$ cat src/rtl/alu_op_seq.sv
// ---------------------------------------------------------------------------
// alu_op_seq
//
// Sequential ALU execution stage. Sits directly after the A/B operand-select
// muxes and takes one operation at a time through a valid/ready handshake.
// Single-cycle operations register their result on the accept edge; multiply
// is an unsigned WIDTH-cycle shift-add. The result and its carry/zero flags
// are held until the downstream consumer takes them.
//
// Ports:
//   clk        rising-edge clock
//   rst        asynchronous, active-high reset
//   in_valid   operands/opcode valid
//   in_ready   stage can accept a new operation (high only in IDLE)
//   op         opcode: 000 ADD, 001 SUB, 010 AND, 011 OR, 100 XOR,
//              101 PASS_B, 110 MUL, 111 PASS_A
//   a, b       WIDTH-bit operands
//   out_valid  result/flags valid (high only in DONE)
//   out_ready  downstream accepts the result
//   result     WIDTH-bit result
//   carry      carry (ADD), borrow (SUB), high-half-nonzero (MUL), else 0
//   zero       result == 0
// ---------------------------------------------------------------------------
module alu_op_seq #(
    parameter int unsigned WIDTH = 8
) (
    input  logic             clk,
    input  logic             rst,
    input  logic             in_valid,
    output logic             in_ready,
    input  logic [2:0]       op,
    input  logic [WIDTH-1:0] a,
    input  logic [WIDTH-1:0] b,
    output logic             out_valid,
    input  logic             out_ready,
    output logic [WIDTH-1:0] result,
    output logic             carry,
    output logic             zero
);

    // Step counter must hold 0..WIDTH-1.
    localparam int unsigned CW = (WIDTH > 2) ? $clog2(WIDTH) : 1;

    localparam logic [1:0] ST_IDLE = 2'b00;
    localparam logic [1:0] ST_BUSY = 2'b01;
    localparam logic [1:0] ST_DONE = 2'b10;

    localparam logic [2:0] OP_ADD   = 3'b000;
    localparam logic [2:0] OP_SUB   = 3'b001;
    localparam logic [2:0] OP_AND   = 3'b010;
    localparam logic [2:0] OP_OR    = 3'b011;
    localparam logic [2:0] OP_XOR   = 3'b100;
    localparam logic [2:0] OP_PASSB = 3'b101;
    localparam logic [2:0] OP_MUL   = 3'b110;
    localparam logic [2:0] OP_PASSA = 3'b111;

    localparam logic [CW-1:0] LAST_STEP = CW'(WIDTH - 1);

    logic [1:0]         state_q, state_d;
    logic [2*WIDTH-1:0] mcand_q, mcand_d;
    logic [WIDTH-1:0]   mplier_q, mplier_d;
    logic [2*WIDTH-1:0] acc_q, acc_d;
    logic [CW-1:0]      step_q, step_d;
    logic [WIDTH-1:0]   result_q, result_d;
    logic               carry_q, carry_d;
    logic               zero_q, zero_d;

    logic               accept;
    logic [WIDTH:0]     sum_ext;
    logic [WIDTH:0]     diff_ext;
    logic [WIDTH-1:0]   alu_result;
    logic               alu_carry;
    logic [2*WIDTH-1:0] acc_step;
    logic               last_step;

    assign in_ready  = (state_q == ST_IDLE);
    assign out_valid = (state_q == ST_DONE);
    assign result    = result_q;
    assign carry     = carry_q;
    assign zero      = zero_q;

    assign accept = in_valid && in_ready;

    // ------------------------------------------------------------------
    // Single-cycle datapath
    // ------------------------------------------------------------------
    // One extra bit on each side exposes carry-out / borrow directly.
    assign sum_ext  = {1'b0, a} + {1'b0, b};
    assign diff_ext = {1'b0, a} - {1'b0, b};

    always_comb begin
        alu_result = '0;
        alu_carry  = 1'b0;
        case (op)
            OP_ADD: begin
                alu_result = sum_ext[WIDTH-1:0];
                alu_carry  = sum_ext[WIDTH];
            end
            OP_SUB: begin
                alu_result = diff_ext[WIDTH-1:0];
                alu_carry  = diff_ext[WIDTH];
            end
            OP_AND:   alu_result = a & b;
            OP_OR:    alu_result = a | b;
            OP_XOR:   alu_result = a ^ b;
            OP_PASSB: alu_result = b;
            OP_PASSA: alu_result = a;
            // MUL never takes this path; it goes through the shift-add engine.
            default: begin
                alu_result = '0;
                alu_carry  = 1'b0;
            end
        endcase
    end

    // ------------------------------------------------------------------
    // Shift-add multiplier step
    // ------------------------------------------------------------------
    assign acc_step  = acc_q + (mplier_q[0] ? mcand_q : '0);
    assign last_step = (step_q == LAST_STEP);

    // ------------------------------------------------------------------
    // Next-state logic
    // ------------------------------------------------------------------
    always_comb begin
        state_d  = state_q;
        mcand_d  = mcand_q;
        mplier_d = mplier_q;
        acc_d    = acc_q;
        step_d   = step_q;
        result_d = result_q;
        carry_d  = carry_q;
        zero_d   = zero_q;

        case (state_q)
            ST_IDLE: begin
                if (accept) begin
                    if (op == OP_MUL) begin
                        state_d  = ST_BUSY;
                        mcand_d  = {{WIDTH{1'b0}}, a};
                        mplier_d = b;
                        acc_d    = '0;
                        step_d   = '0;
                    end else begin
                        state_d  = ST_DONE;
                        result_d = alu_result;
                        carry_d  = alu_carry;
                        zero_d   = (alu_result == '0);
                    end
                end
            end

            ST_BUSY: begin
                acc_d    = acc_step;
                mcand_d  = mcand_q << 1;
                mplier_d = mplier_q >> 1;
                step_d   = step_q + CW'(1);
                // Always WIDTH steps, even when the multiplier runs out early.
                if (last_step) begin
                    state_d  = ST_DONE;
                    result_d = acc_step[WIDTH-1:0];
                    carry_d  = |acc_step[2*WIDTH-1:WIDTH];
                    zero_d   = (acc_step[WIDTH-1:0] == '0);
                end
            end

            ST_DONE: begin
                if (out_ready) begin
                    state_d = ST_IDLE;
                end
            end

            // Unused encoding: recover to a safe idle.
            default: begin
                state_d = ST_IDLE;
            end
        endcase
    end

    // ------------------------------------------------------------------
    // State registers
    // ------------------------------------------------------------------
    always_ff @(posedge clk or posedge rst) begin
        if (rst) begin
            state_q  <= ST_IDLE;
            mcand_q  <= '0;
            mplier_q <= '0;
            acc_q    <= '0;
            step_q   <= '0;
            result_q <= '0;
            carry_q  <= 1'b0;
            zero_q   <= 1'b0;
        end else begin
            state_q  <= state_d;
            mcand_q  <= mcand_d;
            mplier_q <= mplier_d;
            acc_q    <= acc_d;
            step_q   <= step_d;
            result_q <= result_d;
            carry_q  <= carry_d;
            zero_q   <= zero_d;
        end
    end

endmodule

$ cat config.mk
export PLATFORM = ihp-sg13g2
export DESIGN_NAME = alu_op_seq
export DESIGN_NICKNAME = d
export VERILOG_FILES = /design/src/rtl/alu_op_seq.sv
export SDC_FILE = /design/constraint.sdc
export NUM_CORES = 1
export LEC_CHECK = 0
export ABC_AREA = 1
export BUFFER_PORTS_ARGS = -buffer_cell sg13g2_buf_2
export CAP_MARGIN = 15
export CORE_MARGIN = 20
export CORE_UTILIZATION = 45
export CTS_CLUSTER_SIZE = 4
export DETAILED_ROUTE_END_ITERATION = 8
export PLACE_DENSITY = 0.68
export SYNTH_ARGS = -nofsm -noshare
export SYNTH_HDL_FRONTEND = slang
export SYNTH_SLANG_ARGS = --single-unit
$ cat constraint.sdc
create_clock -name clk -period 5.2 [get_ports clk]
set_clock_uncertainty 0.1 [all_clocks]
set_input_delay 1.3 -clock clk [delete_from_list [all_inputs] [get_ports clk]]
set_output_delay 1.3 -clock clk [all_outputs]
set_load 0.05 [all_outputs]
# Yosys cells after proc, flatten, opt, wreduce, memory -nomap -nowiden
# Index checks and enable logic that the tools add are counted.
[totals]
word_cells = 72
inputBits = 23
register_bits = 55
out_inout_bits = 12
[op_classes]
n_mux = 32
n_addsub = 4
bitwise_logic = 3
reduce_logical = 10
eq_ne = 15
[op_table]
columns = ["op", "count"]
rows = [
  ["two-way mux 16 bit", 5],
  ["case mux 16 bit (2 select lines)", 2],
  ["case mux 8 bit (7 select lines)", 1],
  ["two-way mux 8 bit", 5],
  ["case mux 8 bit (2 select lines)", 2],
  ["adder 16 bit", 1],
  ["zero test 8 bit", 2],
  ["== test 3 bit (second input constant)", 5],
  ["adder 8 x 8 -> 9 bit", 1],
  ["subtractor 8 x 8 -> 9 bit", 1],
  ["AND 8 bit", 1],
  ["two-way mux 2 bit", 4],
  ["OR 8 bit", 1],
  ["OR reduction 8 bit", 1],
  ["XOR 8 bit", 1],
  ["== test 3 x 2 -> 1 bit (second input constant)", 2],
  ["two-way mux 1 bit", 6],
  ["two-way mux 3 bit", 2],
  ["!= test 2 x 1 -> 1 bit (second input constant)", 3],
  ["case mux 1 bit (2 select lines)", 3],
  ["case mux 2 bit (3 select lines)", 1],
  ["case mux 3 bit (2 select lines)", 1],
  ["AND reduction 3 bit", 2],
  ["!= test 2 bit (second input constant)", 2],
  ["other kinds (9)", 9],
]

# Depth between registers and ports, before layout
# Gate-level depths: netlist (run 1).
[depth]
ltp_word = 6
mapped_depth = 23
mapped_depth_nobuf = 22

# Worst setup path before layout (run 1)
# No wires, ideal clock.
[synth_path]
path_kind = "input -> register"
startpoint = "input a[0]"
endpoint = "register zero_q (netlist: zero)"
required_time_ns = 4.972
cell_stages = 17
setup_slack_ns = 2.389
arrival_ns = 2.583
setup_ns = 0.128
path_buffers = 1
path_cell_list = "buf_4 nand2_1 o21ai_1 nand2b_1 nand2_1 nand2_1 nand2_1 nand2_1 nand2_1 nand2_1 o21ai_1 nand2_1 o21ai_1 xnor2_1 a221oi_1 nand3_1 a22oi_1"
[synth_between]
elab_chain_cells = 6
elab_cells_between_ends = 10
cone_classes = "add/sub (2); mux (4); bitwise (3); reduce/logical (1)"
[synth_rtl]
columns = ["item", "line", "source"]
rows = [
  ["start: declaration", "32", "input logic [WIDTH-1:0] a,"],
  ["subtractor 8 x 8 -> 9 bit (tied with other cells)", "89", "assign diff_ext = {1'b0, a} - {1'b0, b};"],
  ["case mux 8 bit (7 select lines) (*)", "94", "case (op)"],
  ["zero test 8 bit (*)", "148", "zero_d = (alu_result == '0);"],
  ["two-way mux 1 bit (*)", "138", "if (op == OP_MUL) begin"],
  ["two-way mux 1 bit (*)", "137", "if (accept) begin"],
  ["case mux 1 bit (2 select lines) (*)", "135", "case (state_q)"],
  ["end signal: assignment", "201", "zero_q <= zero_d;"],
  ["end: declaration", "66", "logic zero_q, zero_d;"],
]
# Every way passes the cells marked *; elsewhere a longest branch is shown, timed or not. The select of a mux whose other input is x is not followed.
# A chain may end at the register's enable or synchronous reset.

# Worst setup path after layout (run 1)
[layout_path]
startpoint = "input a[1]"
endpoint = "register carry_q (netlist: carry)"
[layout_between]
elab_chain_cells = 5
elab_cells_between_ends = 6
cone_classes = "add/sub (2); mux (4)"
[layout_rtl]
columns = ["item", "line", "source"]
rows = [
  ["subtractor 8 x 8 -> 9 bit or adder 8 x 8 -> 9 bit (tied branches)", "89, 88", ""],
  ["case mux 1 bit (2 select lines) (*)", "94", ""],
  ["two-way mux 1 bit (*)", "138", ""],
  ["two-way mux 1 bit (*)", "137", ""],
  ["case mux 1 bit (2 select lines) (*)", "135", ""],
  ["end signal: assignment", "200", "carry_q <= carry_d;"],
  ["end: declaration", "65", "logic carry_q, carry_d;"],
]
# Marked as above.

==> results by group, run 1 <==
Global route
  – Gr usage total: 7.24%
  – Gr ovfl total: 0
  – Pin count of the biggest net entering global routing: 9
  – Global-route wire length before repair: 22700 um
  – Antenna violations before repair: 0
  – Via count of the first global-routing pass: 3831

Pwr
  – Worst vdd rail ir drop: 3.18 mV
  – Power density cells: 214 nW/um^2
  – Post-route total power: 1.60 mW
  – Leak Pwr: 497 nW

STA
  – Slew Viols, Final: 0
  – Fraction of the cycle the final worst path needs: 56.9%
  – Tightest slew margin relative to the limit: 75.0%
  – Slew at the pin closest to its max-slew limit: 0.626 ns
  – Pins over their fanout limit: 0
  – Setup TNS: 0 ns
  – Unrepaired setup endpoints after global routing: no
  – Minimum clock period: 2.96 ns
  – Hold violation count in the final report: 0
  – Worst-case hold slack: 0.189 ns
  – Setup violation total in the final timing report: 0
  – Maximum operating frequency: 338 MHz

Detailed routing
  – Detailed Routing Iterations Pass 1: 4
  – DRC viols: 0
  – Post-DR vias/cell: 6.26
  – DRC violation total after the first TritonRoute iteration: 219
  – Avg WL per Cell: 22.6 um
  – DRT antenna net count: 0
  – Total wire length: 13900 um
  – Overall via count from detail_route: 3850

Floorplan
  – Standard cell core area: 15000 um^2
  – Die boundary height: 165 um
  – TAP cells: 0
  – Site Rows: 32
  – # IOs: 35
  – Die area: 27100 um^2
  – Horizontal extent of the die: 165 um
  – Starting density of the core: 46.5%

Clock network
  – Clock root cell: sg13g2_buf_4
  – Hold-fix buffers, CTS: 0
  – TritonCTS clock tree: done
  – Worst-path clk slew: 0.05 ns
  – H-Tree Level Count: 3
  – Post-cts repair resize count: 0
  – Sink count of the clock tree: 55
  – Post-CTS Repair Setup Buffers: 0
  – Worst-skew pair later-pin latency: 0.24 ns
  – TritonCTS buffer count: 9
  – Longest Clk Path Bufs: 2

Critical path
  – Peak per-stage delay on the critical path: 0.11 ns
  – Setup CP Type: primary input to flip-flop
  – Arrival time at the worst endpoint: 2.99 ns
  – Slowest stage cell on the critical path: sg13g2_o21ai_1
  – Required time at the worst-slack endpoint: 5.23 ns
  – Most numerous cell on the critical path: sg13g2_nand2_1
  – Max Fanout on Critical Path: 4
  – Setup crit start kind: primary input
  – Cells along the critical path: buf_2 -> nand2_1 -> nand2_2 -> o21ai_1 -> o21ai_1 -> nand2_1 -> o21ai_1 -> nand2_2 -> o21ai_1 -> nand2b_1 -> o21ai_1 -> nand2_2 -> nand2_2 -> nand2_2 -> nand2_1 -> nand2_1 -> nand2_1 -> nand2_1 -> a21oi_1 -> nand3_1 -> nor2_2 -> a21oi_2
  – Worst reg2reg setup slack: 2.98 ns
  – Nature of the critical path endpoint: flip-flop

Yosys
  – Synth area leader: sg13g2_dfrbpq_1
  – Number of distinct library cells after synthesis: 29
  – Post-synthesis cell count: 559
  – Most numerous cell in the Yosys netlist: sg13g2_nand2_1
  – Post-Synthesis Net Count: 582
  – Average cell area after synthesis: 12.5 um^2
  – Share of the synthesized area in the top cell type: 38.5%
  – Post-synthesis instance area: 6990 um^2
  – Proportion of synthesized chip area in sequential cells: 38.5%
  – Leading post-synthesis cells by instance count: sg13g2_nand2_1, sg13g2_inv_1, sg13g2_o21ai_1
  – Total of flip-flops plus latches after synthesis: 55
  – Cell types with the largest area share after synthesis: sg13g2_dfrbpq_1, sg13g2_nand2_1, sg13g2_o21ai_1, sg13g2_inv_1, sg13g2_nand3_1
  – Post-synth top flop: sg13g2_dfrbpq_1
  – Ys Warns: 1

Flow run
  – Reported max-cap violation count: 0

Final layout
  – Final net count: 639
  – Total inserted antenna cells: 0
  – Layout fillers: 925
  – Non-filler cells, final: 615
  – Ratio of cells with drive above 1 in the final layout: 12.0%
  – Post-layout instance area: 7480 um^2
  – Area Overhead vs Synth: 7.00%

Place
  – Final Wtd Congestion: 0.521
  – Quantity of I/O buffers inserted on ports: 34
  – Number of cells after detailed placement: 605
  – Placed inst area: 7350 um^2
  – HPWL after DPL: 11100 um

Status
  – Result of the run: complete, no violations

Hold path
  – Hold Crit Class: flip-flop to flip-flop
## path summary, 6_finish.rpt
| kind | to | cells after the start | from |
|---|---|---|---|
| worst max-delay path | carry | 22 | a[1] |
| worst min-delay path | mcand_q[5] | 2 | mcand_q[5] |
| worst max register to register | carry | 21 | mplier_q[0] |
| worst min register to register | mcand_q[5] | 2 | mcand_q[5] |
| max in group asynchronous | mplier_q[3] | 6 | rst |
| min in group asynchronous | mcand_q[14] | 2 | rst |
## logic make-up after synthesis
group | after synthesis | synth area share, %
flops | 55 | 38.5
buf+inv | 95 | 8.48
simple gates | 262 | 31.5
compound gates | 131 | 18.2
xor+xnor | 16 | 3.32
## registers in the layout, summed over array words and instances, names as in the netlist
signal	cells
zero	1
acc_q	16
step_q	3
state_q	2
mcand_q	16
result	8
mplier_q	8
carry	1
## where the power goes
| part | switching, mW | internal, mW |
|---|---|---|
| logic | 0.375 | 0.190 |
| registers | 0.0697 | 0.813 |
| clock network | 0.0914 | 0.0645 |
## final cells by class
class	instances	area [um^2]	area share (%)
Inverter	76	414	5.53
Multi-Input combinational cell	409	3710	49.5
Sequential cell	55	2690	36.0
Timing Repair Buffer	65	533	7.13
Clock inverter	1	5.44	0.0727
Clock buffer	9	131	1.75
## per-layer routing
layer / global-route usage [%] / part of all wire [%] / up-vias / wire [um]
Metal5: 0 / 0.16 / - / 22
Metal4: 0.153 / 3.1 / 2 / 436
Metal3: 11.9 / 47 / 99 / 6520
Metal2: 17.5 / 50 / 1775 / 6890
Metal1: - / - / 1974 / -
## worst max-delay path, delay by kind of cell
family                 cells  cell delay, ns
buffers and inverters      1            0.07
AOI/OAI and AO/OA          7            0.54
and+or+nand+nor           14            1.06
## through the flow
step	utilization, %	setup WS (ns)
floorplan	-	2.39
global route	49.8	2.08
global placement	48.9	2.16
CTS	49.8	2.31
finish	49.8	2.24
detailed placement	48.9	2.05
## cell usage in the layout (no fill, tap or decap), drive strengths merged
master / instances
nor2: 44
xnor2: 7
buf: 74
dfrbpq: 55
a221oi: 4
nand3b: 1
nand4: 4
or3: 1
nor3: 12
nand2: 128
nor2b: 8
inv: 77
a21o: 11
a21oi: 37
xor2: 9
nand2b: 19
and3: 3
o21ai: 71
and2: 1
nand3: 39
a22oi: 8
nor4: 2
(Power assumes the default switching activity.)
==> run 2, diff against run 1 <==
ABC_AREA = 0   (was 1)
PLACE_DENSITY = 0.69   (was 0.68)
clock period = 2.55 ns   (was 5.2 ns; I/O delays follow)
==> run 2 against run 1 <==
Compared with the run above:
- global-route usage is 0.57 points higher
- area after synthesis is 29% higher
- sequential share of layout area is 7.7 points lower
- sequential power is 120% higher
- via count is 37% higher
- clock power grew to 3.1 times the previous value
- first-iteration DRC count is 60% higher
- critical path type unchanged
- largest power group unchanged
==> results by group, run 2 <==
Clock network
  – Post-CTS Repair Setup Buffers: 0 (unchanged)
  – Worst-skew pair later-pin latency: 0.18 ns (-0.06 ns)
  – TritonCTS clock tree: done
  – Longest Clk Path Bufs: 2 (unchanged)
  – Worst-path clk slew: 0.03 ns (-0.02 ns)
  – H-Tree Level Count: 3 (unchanged)
  – Hold-fix buffers, CTS: 0 (unchanged)
  – Post-cts repair resize count: 0 (unchanged)
  – TritonCTS buffer count: 9 (unchanged)
  – Clock root cell: sg13g2_buf_8
  – Sink count of the clock tree: 55 (unchanged)

Floorplan
  – TAP cells: 0 (unchanged)
  – Die boundary height: 181 um (+10%)
  – Standard cell core area: 19200 um^2 (+28%)
  – # IOs: 35 (unchanged)
  – Starting density of the core: 46.8% (+0.30 points)
  – Die area: 32900 um^2 (+21%)
  – Site Rows: 36 (+13%)
  – Horizontal extent of the die: 181 um (+10%)

Critical path
  – Origin of the critical flop-to-flop path: mcand_q[1]
  – Max Fanout on Critical Path: 7 (+3)
  – Nature of the critical path endpoint: flip-flop
  – Count of cells along the worst register-to-register path: 12 (-43%)
  – Slowest stage cell on the critical path: sg13g2_nor4_1
  – Arrival time at the worst endpoint: 2.36 ns (-0.63 ns)
  – Required time at the worst-slack endpoint: 2.51 ns (-2.72 ns)
  – Worst reg2reg path endpoint: carry
  – Setup CP Type: primary input to flip-flop
  – Cells along the critical path: buf_2 -> nand2b_1 -> o21ai_1 -> nor3_1 -> nor4_1 -> nor4_1 -> nand2b_1 -> o21ai_1 -> and4_1 -> a21oi_1 -> a21o_1
  – Peak per-stage delay on the critical path: 0.36 ns (+0.25 ns)
  – Worst reg2reg setup slack: 0.29 ns (-2.69 ns)
  – Setup crit start kind: primary input

STA
  – Unrepaired setup endpoints after global routing: no
  – Slew at the pin closest to its max-slew limit: 0.397 ns (-0.229 ns)
  – Maximum operating frequency: 417 MHz
  – Minimum clock period: 2.40 ns
  – Tightest slew margin relative to the limit: 84.2% (+9.1 points)
  – Slack of the critical path: 0.151 ns (-2.09 ns)
  – Slew Viols, Final: 0 (unchanged)
  – Hold violation count in the final report: 0 (unchanged)
  – Pins over their fanout limit: 0 (unchanged)
  – Fraction of the cycle the final worst path needs: 94.1%
  – Setup violation total in the final timing report: 0 (unchanged)
  – Setup TNS: 0 ns (unchanged)

Final layout
  – Area Overhead vs Synth: 5.93%
  – Ratio of cells with drive above 1 in the final layout: 6.91% (-5.1 points)
  – Most common cell after layout, fill and taps aside: sg13g2_o21ai_1
  – Final net count: 805 (+26%)
  – Leading cell types in the layout, fill and taps excluded: sg13g2_o21ai_1, sg13g2_nand2_1, sg13g2_buf_1, sg13g2_a21oi_1, sg13g2_dfrbpq_1
  – Total inserted antenna cells: 0 (unchanged)
  – Regs by FF count: acc_q: 16 flops, mcand_q: 16 flops

Detailed routing
  – DRC viols: 0 (unchanged)
  – Post-DR vias/cell: 6.74 (+7.7%)
  – Total wire length: 19200 um (+38%)
  – DRC violation total after the first TritonRoute iteration: 350 (+60%)
  – Overall via count from detail_route: 5264 (+37%)
  – Detailed Routing Iterations Pass 1: 5 (+1)
  – DRT antenna net count: 0 (unchanged)
  – Avg WL per Cell: 24.6 um (+8.9%)

Yosys
  – Share of the synthesized area in the top cell type: 30.0% (-8.6 points)
  – Post-synth top flop: sg13g2_dfrbpq_1
  – Synth area leader: sg13g2_dfrbpq_1
  – Most numerous cell in the Yosys netlist: sg13g2_o21ai_1
  – Number of distinct library cells after synthesis: 34 (+17%)
  – Proportion of synthesized chip area in sequential cells: 30.0% (-8.6 points)
  – Post-synthesis instance area: 8990 um^2 (+29%)
  – Post-synthesis cell count: 718 (+28%)
  – Cell types with the largest area share after synthesis: sg13g2_dfrbpq_1, sg13g2_o21ai_1, sg13g2_nand2_1, sg13g2_a21oi_1, sg13g2_nand3_1
  – Average cell area after synthesis: 12.5 um^2 (about the same)
  – Ys Warns: 1 (unchanged)
  – Post-Synthesis Net Count: 741 (+27%)
  – Total of flip-flops plus latches after synthesis: 55 (unchanged)
  – Leading post-synthesis cells by instance count: sg13g2_o21ai_1, sg13g2_nand2_1, sg13g2_a21oi_1

Place
  – DP Worst Slack: 0.0271 ns (-2.02 ns)
  – Final Wtd Congestion: 0.519 (-0.46%)
  – HPWL after DPL: 15300 um (+38%)
  – Quantity of I/O buffers inserted on ports: 34 (unchanged)

Hold path
  – Worst Hold Path Cells: 2 (unchanged)
  – Sink of the worst hold path: mplier_q[2]
  – Hold Crit Class: flip-flop to flip-flop
  – Worst hold path startpoint: mplier_q[3]

Global route
  – Via count of the first global-routing pass: 5252 (+37%)
  – Gr usage total: 7.81% (+0.57 points)
  – Gr ovfl total: 0 (unchanged)
  – Pin count of the biggest net entering global routing: 9 (unchanged)
  – Global-route wire length before repair: 31500 um (+39%)
  – Antenna violations before repair: 0 (unchanged)

Flow run
  – Reported max-cap violation count: 0 (unchanged)

Status
  – Result of the run: complete, no violations

Pwr
  – Power density cells: 382 nW/um^2 (+78%)
  – Worst vdd rail ir drop: 6.14 mV (+93%)
  – Leak Pwr: 637 nW (+28%)
  – Post-route total power: 3.64 mW (+130%)
-- run 2: cell count changes after synthesis, sizes merged, moves of 13 or more --
| cell | before | now |
|---|---|---|
| nor3 | 12 | 26 |
| nor4 | 2 | 15 |
| inv | 76 | 35 |
| o21ai | 71 | 98 |
| nand2 | 128 | 88 |
| and2 | 1 | 21 |
| buf | 19 | 69 |
| a21o | 11 | 29 |
| mux2 | 0 | 15 |
| a21oi | 37 | 57 |
-- run 2: logic make-up (layout without fill, tap and decap cells) --
group | count (synthesis) | after routing | share of synthesized area [%]
mux | 15 | 15 | 3.03
simple gates | 299 | 299 | 28.7
buf+inv | 104 | 167 | 9.28
compound gates | 216 | 216 | 24.3
xor+xnor | 29 | 29 | 4.68
flops | 55 | 55 | 30.0
-- run 2: per-layer routing --
layer	vias up	GRT usage (%)	wire length [um]
Metal5	-	0	4
Metal4	2	0.271	985
Metal1	2660	-	-
Metal2	2417	19.0	9670
Metal3	185	12.7	8520
-- run 2: worst max-delay path by stage --
stage,from,endpoint,cells after the start
finish,b[2],result[7],11
global route,b[2],result[7],11
CTS,b[2],result[7],11
detailed placement,b[2],result[7],13
global placement,a[3],zero,13
floorplan,b[0],zero,12
-- run 2: layout make-up --
class / instances / area [um^2]
Inverter: 35 / 192
Fill cell: 1192 / 9680
Sequential cell: 55 / 2690
Multi-Input combinational cell: 559 / 5460
Clock inverter: 1 / 5.44
Clock buffer: 9 / 212
Timing Repair Buffer: 122 / 958
-- run 2: where the power goes --
part	switching, mW	internal [mW]	total, mW
logic	0.753	0.503	1.26
registers	0.256	1.65	1.91
clock network	0.215	0.261	0.477
-- run 2: critical path, delay by kind of cell --
family                 cells  cell delay [ns]
and+or+nand+nor            6             1.05
AOI/OAI and AO/OA          4             0.61
buffers and inverters      1             0.07
-- run 2: per-stage QoR --
stage / utilization (%) / cell area [um^2] / cells / hold slack, ns
global placement: 48.5 / 9310 / 771 / 0.170
global route: 49.6 / 9520 / 781 / 0.201
CTS: 49.6 / 9520 / 781 / 0.188
floorplan: - / 8990 / 718 / 0.163
detailed placement: 48.5 / 9310 / 771 / 0.180
finish: 49.6 / 9520 / 781 / 0.183
==> run 3, diff against run 2 <==
CORE_ASPECT_RATIO = 0.9   (was default)
==> run 3 against run 2 <==
Compared with the run above:
- final cell count grew 0.38%
- critical endpoint unchanged
- largest cell class unchanged
- first-iteration DRC count is 20% lower
- clock power fell by 1%
- sequential cell count did not move
- via count down 0.25%
- total power increased by 0.31%
- combinational power hardly changed
- sequential power barely moved
- sequential share of layout area shrank 0.059 points
- die area is essentially flat
- largest power group unchanged
- highest routed layer is now Metal4
==> results by group, run 3 (synthesis gave the netlist of run 2 again) <==
Clock network
  – Worst-skew pair later-pin latency: 0.18 ns (about the same)
  – Hold-fix buffers, CTS: 0 (unchanged)
  – Post-cts repair resize count: 0 (unchanged)
  – TritonCTS buffer count: 9 (unchanged)
  – Worst-path clk slew: 0.03 ns (about the same)
  – Longest Clk Path Bufs: 2 (unchanged)
  – Sink count of the clock tree: 55 (unchanged)
  – Post-CTS Repair Setup Buffers: 0 (unchanged)
  – H-Tree Level Count: 3 (unchanged)
  – Clock root cell: sg13g2_buf_8
  – TritonCTS clock tree: done

Status
  – Result of the run: complete, no violations

Floorplan
  – Starting density of the core: 47.0% (+0.20 points)
  – TAP cells: 0 (unchanged)
  – Site Rows: 34 (-5.6%)
  – Die area: 32900 um^2 (about the same)
  – # IOs: 35 (unchanged)
  – Standard cell core area: 19100 um^2 (-0.42%)
  – Horizontal extent of the die: 189 um (+4.2%)
  – Die boundary height: 174 um (-4.0%)

Critical path
  – Origin of the critical flop-to-flop path: mcand_q[1]
  – Crit-path leading delay family: compound AO/OA/AOI/OAI gates
  – Arrival time at the worst endpoint: 2.38 ns (+0.02 ns)
  – Cells along the critical path: buf_2 -> buf_1 -> o21ai_1 -> a221oi_1 -> o21ai_1 -> nand3_1 -> a221oi_1 -> nor2_1 -> nand3_1 -> a21o_1 -> and4_1 -> a21oi_1 -> a21o_1
  – Slowest stage cell on the critical path: sg13g2_o21ai_1
  – Max Fanout on Critical Path: 7 (unchanged)
  – Setup CP Type: primary input to flip-flop
  – Critical path launch point: b[2]
  – Count of buffering cells on the critical path with inverters included: 2 (+1)
  – Peak per-stage delay on the critical path: 0.23 ns (-0.13 ns)
  – Setup crit start kind: primary input
  – Required time at the worst-slack endpoint: 2.51 ns (about the same)
  – Nature of the critical path endpoint: flip-flop

Place
  – Placed inst area: 9330 um^2 (+0.21%)
  – HPWL after DPL: 15600 um (+1.8%)
  – Final Wtd Congestion: 0.512 (-1.4%)
  – DP Worst Slack: -0.00548 ns (-0.0326 ns)
  – Quantity of I/O buffers inserted on ports: 34 (unchanged)

Final layout
  – Total inserted antenna cells: 0 (unchanged)
  – Layout fillers: 1174 (-1.5%)
  – Leading cell types in the layout, fill and taps excluded: sg13g2_o21ai_1, sg13g2_buf_1, sg13g2_nand2_1, sg13g2_a21oi_1, sg13g2_dfrbpq_1
  – Area Overhead vs Synth: 6.16%
  – Post-layout instance area: 9540 um^2 (+0.21%)
  – Most common cell after layout, fill and taps aside: sg13g2_o21ai_1
  – Regs by FF count: acc_q: 16 flops, mcand_q: 16 flops
  – Footprint of the flip-flops and latches: 2690 um^2 (unchanged)
  – Ratio of cells with drive above 1 in the final layout: 6.76% (-0.15 points)
  – Footprint of the multi-input gates: 5460 um^2 (unchanged)
  – Final net count: 808 (+0.37%)

Detailed routing
  – DRT antenna net count: 0 (unchanged)
  – Total wire length: 19500 um (+1.9%)
  – Detailed Routing Iterations Pass 1: 5 (unchanged)
  – DRC violation total after the first TritonRoute iteration: 281 (-20%)
  – DRC viols: 0 (unchanged)
  – Post-DR vias/cell: 6.70 (-0.63%)
  – Avg WL per Cell: 24.9 um (+1.5%)
  – Overall via count from detail_route: 5251 (-0.25%)

STA
  – Maximum operating frequency: 413 MHz (-0.87%)
  – Pins over their fanout limit: 0 (unchanged)
  – Setup TNS: 0 ns (unchanged)
  – Slack of the critical path: 0.130 ns (-0.0210 ns)
  – Tightest slew margin relative to the limit: 82.4% (-1.8 points)
  – Fraction of the cycle the final worst path needs: 94.9% (+0.82 points)
  – Hold violation count in the final report: 0 (unchanged)
  – Minimum clock period: 2.42 ns (+0.0210 ns)
  – Unrepaired setup endpoints after global routing: no
  – Slew Viols, Final: 0 (unchanged)
  – Setup violation total in the final timing report: 0 (unchanged)
  – Slew at the pin closest to its max-slew limit: 0.442 ns (+0.0448 ns)
  – Worst-case hold slack: 0.185 ns (+0.00224 ns)

Hold path
  – Worst hold path startpoint: mplier_q[6]
  – Hold Crit Class: flip-flop to flip-flop

Pwr
  – Leak Pwr: 632 nW (-0.89%)
  – Power density cells: 383 nW/um^2 (+0.10%)
  – Worst vdd rail ir drop: 7.14 mV (+16%)
  – Post-route total power: 3.65 mW (+0.31%)

Global route
  – Gr ovfl total: 0 (unchanged)
  – Via count of the first global-routing pass: 5094 (-3.0%)
  – Antenna violations before repair: 0 (unchanged)
  – Global-route wire length before repair: 31800 um (+0.73%)
  – Pin count of the biggest net entering global routing: 9 (unchanged)
  – Gr usage total: 7.94% (+0.14 points)

Flow run
  – Reported max-cap violation count: 0 (unchanged)
==> run 3: power breakdown <==
| part | switching, mW | total (mW) | internal [mW] |
|---|---|---|---|
| Sequential | 0.269 | 1.92 | 1.65 |
| Clock | 0.210 | 0.472 | 0.261 |
| Combinational | 0.754 | 1.26 | 0.505 |
==> run 3: routing by layer <==
metal / GRT usage [%] / wire (um)
Metal5: 0 / 0
Metal2: 19.5 / 9910
Metal4: 0.0404 / 700
Metal3: 13.0 / 8930
==> run 3: stage by stage <==
stage,cells,utilization (%)
3_5_place_dp,774,48.8
3_3_place_gp,774,48.8
2_1_floorplan,718,-
5_1_grt,784,49.9
4_1_cts,784,49.9
6_report,784,49.9
==> run 3: layout make-up <==
type	count	share of cell area [%]
flip-flops and latches	55	28.2
clock inverters	1	0.0570
repair buffers	125	10.2
inverters	35	2.02
multi-input cells	559	57.2
clock buffers	9	2.22
==> run 3: path summary, 6_finish.rpt <==
| check | end | slack, ns | cells after the start |
|---|---|---|---|
| setup reg to reg | carry | 0.27 | 11 |
| hold reg to reg | mplier_q[5] | 0.19 | 2 |
| hold / removal | mplier_q[5] | 0.19 | 2 |
| max in group asynchronous | mcand_q[6] | 1.15 | 4 |
| setup / recovery | result[7] | 0.13 | 13 |
| min in group asynchronous | mcand_q[14] | 0.67 | 2 |
==> run 3: worst min-delay path, cell delays in order, from the launching register on <==
cell	delay (ns)
sg13g2_dfrbpq_1	0.18
sg13g2_nand2_1	0.04
sg13g2_o21ai_1	0.04
